===== src/rtl/adder64_seq_ctrl.sv =====
`default_nettype none
// ============================================================================
// Module   : adder64_seq_ctrl
// Function : Round-robin two-requester 64-bit adder built from two passes over
//            a shared 32-bit prefix carry network (low half, then high half).
// Revision : 1.0 - initial release
// ============================================================================
module adder64_seq_ctrl #(
    parameter bit CIN_EN = 1'b1
) (
    input  logic        clk,
    input  logic        rst,
    input  logic        req0_valid,
    output logic        req0_ready,
    input  logic [63:0] req0_a,
    input  logic [63:0] req0_b,
    input  logic        req0_cin,
    input  logic        req1_valid,
    output logic        req1_ready,
    input  logic [63:0] req1_a,
    input  logic [63:0] req1_b,
    input  logic        req1_cin,
    output logic        res_valid,
    input  logic        res_ready,
    output logic [63:0] res_sum,
    output logic        res_cout,
    output logic        res_id,
    output logic [31:0] net_g,
    output logic [31:0] net_p,
    input  logic [31:0] net_go,
    input  logic [31:0] net_po
);

    localparam logic [1:0] S_IDLE = 2'd0;
    localparam logic [1:0] S_LO   = 2'd1;
    localparam logic [1:0] S_HI   = 2'd2;
    localparam logic [1:0] S_DONE = 2'd3;

    logic [1:0]  r_state;
    logic [1:0]  w_next;
    logic        r_last;
    logic [63:0] r_a;
    logic [63:0] r_b;
    logic        r_cin;
    logic        r_id;
    logic        r_c32;
    logic        r_cout;
    logic [31:0] r_sum_lo;
    logic [31:0] r_sum_hi;

    logic        w_grant0;
    logic        w_grant1;
    logic        w_pass_cin;
    logic [31:0] w_carry;
    logic [31:0] w_pass_sum;
    logic        w_pass_cout;

    // On a tie the requester that was not served last wins.
    assign w_grant0 = req0_valid & (~req1_valid | r_last);
    assign w_grant1 = req1_valid & (~req0_valid | ~r_last);

    // The network returns prefixes over [i:0] with zero carry-in; fold the
    // pass carry-in in here so one network serves both halves.
    assign w_pass_cin  = (r_state == S_HI) ? r_c32 : r_cin;
    assign w_carry     = {net_go[30:0] | (net_po[30:0] & {31{w_pass_cin}}), w_pass_cin};
    assign w_pass_sum  = net_p ^ w_carry;
    assign w_pass_cout = net_go[31] | (net_po[31] & w_pass_cin);

    assign res_sum  = {r_sum_hi, r_sum_lo};
    assign res_cout = r_cout;
    assign res_id   = r_id;

    always_ff @(posedge clk or posedge rst) begin
        if (rst) begin
            r_state <= S_IDLE;
        end else begin
            r_state <= w_next;
        end
    end

    always_comb begin
        w_next = r_state;
        case (r_state)
            S_IDLE:  if (w_grant0 | w_grant1) w_next = S_LO;
            S_LO:    w_next = S_HI;
            S_HI:    w_next = S_DONE;
            S_DONE:  if (res_ready) w_next = S_IDLE;
            default: w_next = S_IDLE;
        endcase
    end

    always_comb begin
        req0_ready = 1'b0;
        req1_ready = 1'b0;
        res_valid  = 1'b0;
        net_g      = '0;
        net_p      = '0;
        case (r_state)
            S_IDLE: begin
                req0_ready = w_grant0 & ~rst;
                req1_ready = w_grant1 & ~rst;
            end
            S_LO: begin
                net_g = r_a[31:0] & r_b[31:0];
                net_p = r_a[31:0] ^ r_b[31:0];
            end
            S_HI: begin
                net_g = r_a[63:32] & r_b[63:32];
                net_p = r_a[63:32] ^ r_b[63:32];
            end
            S_DONE:  res_valid = 1'b1;
            default: res_valid = 1'b0;
        endcase
    end

    always_ff @(posedge clk or posedge rst) begin
        if (rst) begin
            r_last   <= 1'b1;
            r_a      <= '0;
            r_b      <= '0;
            r_cin    <= 1'b0;
            r_id     <= 1'b0;
            r_c32    <= 1'b0;
            r_cout   <= 1'b0;
            r_sum_lo <= '0;
            r_sum_hi <= '0;
        end else begin
            case (r_state)
                S_IDLE: begin
                    if (w_grant0 | w_grant1) begin
                        r_a    <= w_grant1 ? req1_a : req0_a;
                        r_b    <= w_grant1 ? req1_b : req0_b;
                        r_cin  <= (w_grant1 ? req1_cin : req0_cin) & CIN_EN;
                        r_id   <= w_grant1;
                        r_last <= w_grant1;
                    end
                end
                S_LO: begin
                    r_sum_lo <= w_pass_sum;
                    r_c32    <= w_pass_cout;
                end
                S_HI: begin
                    r_sum_hi <= w_pass_sum;
                    r_cout   <= w_pass_cout;
                end
                default: begin
                end
            endcase
        end
    end

endmodule
`default_nettype wire


===== config.mk =====
export PLATFORM = asap7
export DESIGN_NAME = adder64_seq_ctrl
export DESIGN_NICKNAME = d
export VERILOG_FILES = /design/src/rtl/adder64_seq_ctrl.sv
export SDC_FILE = /design/constraint.sdc
export NUM_CORES = 1
export LEC_CHECK = 0
export ABC_AREA = 1
export BUFFER_PORTS_ARGS = -buffer_cell BUFx2_ASAP7_75t_R
export CAP_MARGIN = 20
export CORE_ASPECT_RATIO = 1.5
export CORE_MARGIN = 1
export CORE_UTILIZATION = 54
export CORNER = TC
export CTS_BUF_LIST = BUFx8_ASAP7_75t_R
export DETAILED_ROUTE_END_ITERATION = 10
export PLACE_DENSITY = 0.88
export RECOVER_POWER = 50
export SETUP_SLACK_MARGIN = 40.0
export SLEW_MARGIN = 20
export SYNTH_ARGS = -nofsm -noshare
export SYNTH_HDL_FRONTEND = slang
export SYNTH_SLANG_ARGS = --single-unit

===== constraint.sdc =====
# times in ps, capacitances in fF
create_clock -name clk -period 980 [get_ports clk]
set_input_delay 98 -clock clk [delete_from_list [all_inputs] [get_ports clk]]
set_output_delay 98 -clock clk [all_outputs]
set_load 5 [all_outputs]

# Word level (Yosys, flattened, before mapping)
# Cells that the tools add are included.
[classes]
add_sub_neg = 0
n_mul = 0
n_div = 0
magnitude_cmp = 0
n_eq_ne = 5
shifts = 0
n_mux = 12
n_bitwise = 20
reduce_logical = 3
[op_table]
columns = ["op", "count"]
rows = [
  ["$mux W64", 2],
  ["$pmux W32 S2", 2],
  ["$xor A32 B32 Y32", 3],
  ["$and A32 B32 Y32", 2],
  ["$and A31 B31 Y31", 1],
  ["$or A31 B31 Y31", 1],
  ["$pmux W2 S4", 1],
  ["$and A1 B1 Y1", 5],
  ["$mux W1", 5],
  ["$eq A2 B2 Y1 const B", 2],
  ["$mux W2", 2],
  ["$ne A2 B2 Y1 const B", 2],
  ["$not A1 Y1", 4],
  ["$or A1 B1 Y1", 4],
  ["$reduce_and A2 Y1", 2],
  ["$eq A2 B1 Y1 const B", 1],
  ["$logic_not A2 Y1", 1],
]
[totals]
ff_bits = 199
latchBits = 0
ram_bits = 0
mem_bits_ro = 0
in_bits = 327
out_inout_bits = 133
elab_cells = 50
mem_count = 0

# Logic depth before layout (Yosys ltp)
[depth]
ltp_word = 6
ltp_mapped = 8
mapped_depth_nobuf = 6

# Least setup slack after synthesis
# No wires, ideal clock.
[synth_timing]
path_kind = "in2out"
from = "in rst"
to = "out req1_ready"
t_arrival_ps = 815.8
required_ps = 882.0
setup_slack_ps = 66.2
path_stages = 2
n_path_buf = 0
path_cell_list = "INVx1 > AND4x1"
[synth_via]
elab_chain_len = 3
[synth_rtl]
columns = ["element", "line", "rtl"]
rows = [
  ["start, declared", "12", "input logic rst,"],
  ["$not A1 Y1", "101", "req1_ready = w_grant1 & ~rst;"],
  ["$and A1 B1 Y1", "101", ""],
  ["$mux W1", "98", "case (r_state)"],
  ["end, declared", "19", "output logic req1_ready,"],
]
# Every way passes these cells.

# Final worst setup path
[layout_timing]
from = "reg r_state[1]"
to = "out net_g[3]"
[layout_via]
elab_chain_len = 2
elab_cells_between_ends = 3
classes_between = "eq/ne: 2; mux: 1"
[layout_rtl]
columns = ["element", "line", "rtl"]
rows = [
  ["start, declared", "39", "logic [1:0] r_state;"],
  ["start signal, assigned", "77", "r_state <= w_next;"],
  ["$eq A2 B2 Y1 or $eq A2 B1 Y1 (tied branches)", "98", ""],
  ["$pmux W32 S2 *", "98", ""],
  ["end, declared", "28", "output logic [31:0] net_g,"],
]
# Mark *: on every way between the ends. The rest lies on a longest branch, timed or not.

==> impl_metrics.prom <==
# TYPE chip_impl_metric gauge
chip_impl_info{name="status",value="finished with violations"} 1
chip_impl_info{name="failed_checks",value="max-capacitance violations, max-slew violations"} 1
chip_impl_metric{name="proportion_of_synthesized_chip_area_in_sequential_cells",unit=""} 0.409
chip_impl_metric{name="dr.pass1.iters",unit=""} 4
chip_impl_info{name="rsz0062_at_grt",value="false"} 1
chip_impl_metric{name="fp.dieH",unit="um"} 24.6
chip_impl_metric{name="cts_hold_repair.buffers",unit=""} 0
chip_impl_metric{name="internal_power",unit="mW"} 0.956
chip_impl_metric{name="route.detailed.vias_per_inst",unit=""} 7.00
chip_impl_info{name="clockRootBuffer",value="BUFx8"} 1
chip_impl_metric{name="share_of_the_synthesized_area_in_compound_gates_ao_oa_aoi_oai",unit=""} 0.289
chip_impl_metric{name="final_min_period_over_clock_period",unit=""} 0.640
chip_impl_metric{name="clockBufferDepth",unit=""} 2
chip_impl_metric{name="cts_num_sinks",unit=""} 199
chip_impl_metric{name="syn_inst",unit=""} 1286
chip_impl_info{name="synth_top_cells_by_count",value="230 x INVx1, 199 x DFFASRHQNx1, 164 x NOR2x1"} 1
chip_impl_metric{name="cts_buffers",unit=""} 17
chip_impl_metric{name="timing.critical_path.required",unit="ps"} 882
chip_impl_metric{name="clkLatencyLatePin",unit="ps"} 67
chip_impl_metric{name="die_area",unit="um2"} 421
chip_impl_metric{name="totalNegativeSetupSlack",unit="ps"} 0
chip_impl_metric{name="final_max_slew_viol_count",unit=""} 142
chip_impl_metric{name="grt_max_degree",unit=""} 132
chip_impl_metric{name="timing_worst_slew_pin_value",unit="ps"} 475
chip_impl_metric{name="cts_resized",unit=""} 0
chip_impl_metric{name="via_count_of_the_first_global_routing_pass",unit=""} 13800
chip_impl_metric{name="worst_slew_margin_rel",unit=""} -0.483
chip_impl_metric{name="dp_hpwl",unit="mm"} 3.77
chip_impl_metric{name="design.core.area",unit="um2"} 336
chip_impl_metric{name="hold_viol_final",unit=""} 0
chip_impl_info{name="worstSetupEndpointType",value="primary output"} 1
chip_impl_metric{name="synthAdderAreaFrac",unit=""} 0
chip_impl_info{name="ys_top_cells_by_area",value="DFFASRHQNx1 41%, NOR2x1 7.8%, XOR2x2 7.4%"} 1
chip_impl_metric{name="final_net_count",unit=""} 2212
chip_impl_info{name="synth_comb_area_leader",value="compound AO/OA/AOI/OAI gates"} 1
chip_impl_info{name="critical_path_class",value="reg2out"} 1
chip_impl_metric{name="netlist-cell-type-count",unit=""} 31
chip_impl_metric{name="dr_wl_m4",unit="um"} 707
chip_impl_metric{name="clk_pin_slew_worst_paths",unit="ps"} 21
chip_impl_metric{name="detail_route.wl_per_cell",unit="um"} 2.34
chip_impl_metric{name="power-per-cell-area",unit="nW/um2"} 7750
chip_impl_metric{name="cts.repair_timing.setup_buffer_count",unit=""} 0
chip_impl_metric{name="p_sw_frac",unit=""} 0.464
chip_impl_metric{name="antenna_violating_nets_post_route",unit=""} 0
chip_impl_metric{name="postRouteWirelength",unit="mm"} 4.83
chip_impl_metric{name="detailroute.via_count",unit=""} 14400
chip_impl_metric{name="grt_pass1_wl",unit="mm"} 7.28
chip_impl_metric{name="ys_warnings",unit=""} 1
chip_impl_metric{name="m3WireLength",unit="mm"} 2.25
chip_impl_metric{name="synth_simple_gate_area_share",unit=""} 0.117
chip_impl_metric{name="globalplace.congestion",unit=""} 0.593
chip_impl_metric{name="areaGrowthSynthToFinish",unit="%"} 24.9
chip_impl_metric{name="seq_power_share",unit=""} 0.292
chip_impl_info{name="critical_path.startpoint_type",value="flop"} 1
chip_impl_metric{name="worst_clock_skew",unit="ps"} 5.27
chip_impl_metric{name="max_cap_violations",unit=""} 1
chip_impl_metric{name="io_buffers",unit=""} 459
chip_impl_metric{name="timing.fmax",unit="MHz"} 1590
chip_impl_metric{name="io_pins",unit=""} 460
chip_impl_metric{name="post_synth_xor_area_fraction",unit=""} 0.0843
chip_impl_metric{name="proportion_of_layout_cells_with_a_drive_suffix_above_1",unit=""} 0.410
chip_impl_metric{name="vdd_ir_drop_max",unit="uV"} 4270
chip_impl_metric{name="finalCriticalPeriod",unit="ps"} 627
chip_impl_metric{name="drc_errors",unit=""} 0
chip_impl_metric{name="synth_top_area_frac",unit=""} 0.409
chip_impl_info{name="hold_path_class",value="in2reg"} 1
chip_impl_metric{name="floorplan.initialDensity",unit=""} 0.548
chip_impl_info{name="leading_cell_type_by_number_of_instances_after_synthesis",value="INVx1"} 1
chip_impl_metric{name="die-width",unit="um"} 17.1
chip_impl_metric{name="crit_arrival",unit="ps"} 529
chip_impl_metric{name="cellLeakagePower",unit="nW"} 154
chip_impl_metric{name="clkPwrFrac",unit=""} 0.086
chip_impl_metric{name="overflow",unit=""} 0
chip_impl_metric{name="finalSetupViolations",unit=""} 0
chip_impl_metric{name="combPwrFrac",unit=""} 0.622
chip_impl_metric{name="critical_path_peak_fanout",unit=""} 90
chip_impl_info{name="synth_top_area_cell",value="DFFASRHQNx1"} 1
chip_impl_info{name="cts_tree",value="done"} 1
chip_impl_metric{name="h-tree-depth",unit=""} 4
chip_impl_info{name="postSynth.topFlopCell",value="DFFASRHQNx1"} 1
chip_impl_metric{name="synth_async_sr_flop_share",unit=""} 1.00
chip_impl_metric{name="avgSynthCellArea",unit="um2"} 0.143
chip_impl_metric{name="placement_rows",unit=""} 83
chip_impl_metric{name="routed_length_on_m2",unit="mm"} 1.48
chip_impl_metric{name="syn-cell-area",unit="um2"} 184
chip_impl_metric{name="total_power",unit="mW"} 1.78
chip_impl_metric{name="drt_iter0_drc",unit=""} 228
chip_impl_metric{name="power_switching",unit="mW"} 0.827
chip_impl_metric{name="ys_seq_elements",unit=""} 199
chip_impl_metric{name="track_usage",unit=""} 0.138
chip_impl_metric{name="antenna_cells_inserted",unit=""} 0
[worst max-delay path, cell delays in order (launching register included)]
cell         delay (ps)
DFFASRHQNx1         106
NOR2x2              106
BUFx10               72
AO32x1               75
BUFx2                30
[state kept, by name, indices dropped and copies added, names as in the netlist]
signal,flops
r_a,64
r_b,64
r_c32,1
r_cin,1
r_last,1
r_state,2
r_sum_hi,32
r_sum_lo,32
res_cout,1
res_id,1
[power groups by stage]
| stage | Combinational, mW | Sequential, mW | Clock, mW |
|---|---|---|---|
| 2_1_floorplan | 0.927 | 0.511 | 0 |
| 3_3_place_gp | 1.09 | 0.523 | 0 |
| 3_5_place_dp | 1.10 | 0.527 | 0 |
| 4_1_cts | 1.10 | 0.520 | 0.154 |
| 5_1_grt | 1.15 | 0.529 | 0.161 |
| 6_report | 1.11 | 0.521 | 0.153 |
[path summary, 6_finish.rpt]
kind,from,to,slack [ps],cells past startpoint
max,r_state[1],net_g[3],353,4
min,req0_b[39],r_b[39],50,3
max reg2reg,r_state[0],r_b[3],482,7
min reg2reg,r_cin,r_cin,65,1
max in group asynchronous,rst,r_b[41],506,3
min in group asynchronous,rst,r_sum_hi[24],141,2
[cell families after synthesis]
| family | after synthesis |
|---|---|
| and+or+nand+nor | 241 |
| other | 1 |
| xor gates and xnor gates | 96 |
| AOI/OAI and AO/OA | 427 |
| DFF | 199 |
| buffers and inverters | 322 |
[metrics by stage]
stage | instances | worst slack (ps) | area [um2] | hold slack (ps) | utilization
6_report | 2062 | 353 | 230 | 49.8 | 0.684
5_1_grt | 2062 | 363 | 230 | 44.8 | 0.684
4_1_cts | 2058 | 382 | 228 | 46.1 | 0.679
3_5_place_dp | 2028 | 455 | 224 | 65.3 | 0.666
3_3_place_gp | 2028 | 467 | 224 | 63.7 | 0.666
2_1_floorplan | 1484 | 66.2 | 193 | 58.4 | -
[layer usage]
| layer | global-route usage | vias up | part of all wire |
|---|---|---|---|
| M4 | 0.0516 | 317 | 0.15 |
| M6 | 0 | 0 | 0 |
| M3 | 0.262 | 1263 | 0.47 |
| M5 | 0.0690 | 0 | 0.080 |
| M7 | 0 | - | 0 |
| M2 | 0.300 | 7660 | 0.31 |
| M1 | - | 5184 | - |
[cell type report]
type                            instances  area (um2)
Sequential cell                       199        75.4
Multi-Input combinational cell        764        90.3
Fill cell                            1607         106
Tap cell                              166        4.84
Timing Repair Buffer                  471        36.2
Tie cell                              199        8.70
Clock inverter                         12        1.18
Inverter                              233        10.4
Clock buffer                           18        3.15
[cells in the final DEF (no fill, tap or decap), types with 65 or more instances in the layout]
cell type    Yosys  final
AOI21x1         67     67
BUFx2           50    461
XOR2x2          85     85
OA21x2          66     66
NOR2x1         164    164
OAI22x1         65     65
INVx1          230    230
OAI21x1         99     99
DFFASRHQNx1    199    199
TIEHIx1          1    199
Power figures use the tool's default switching activity.
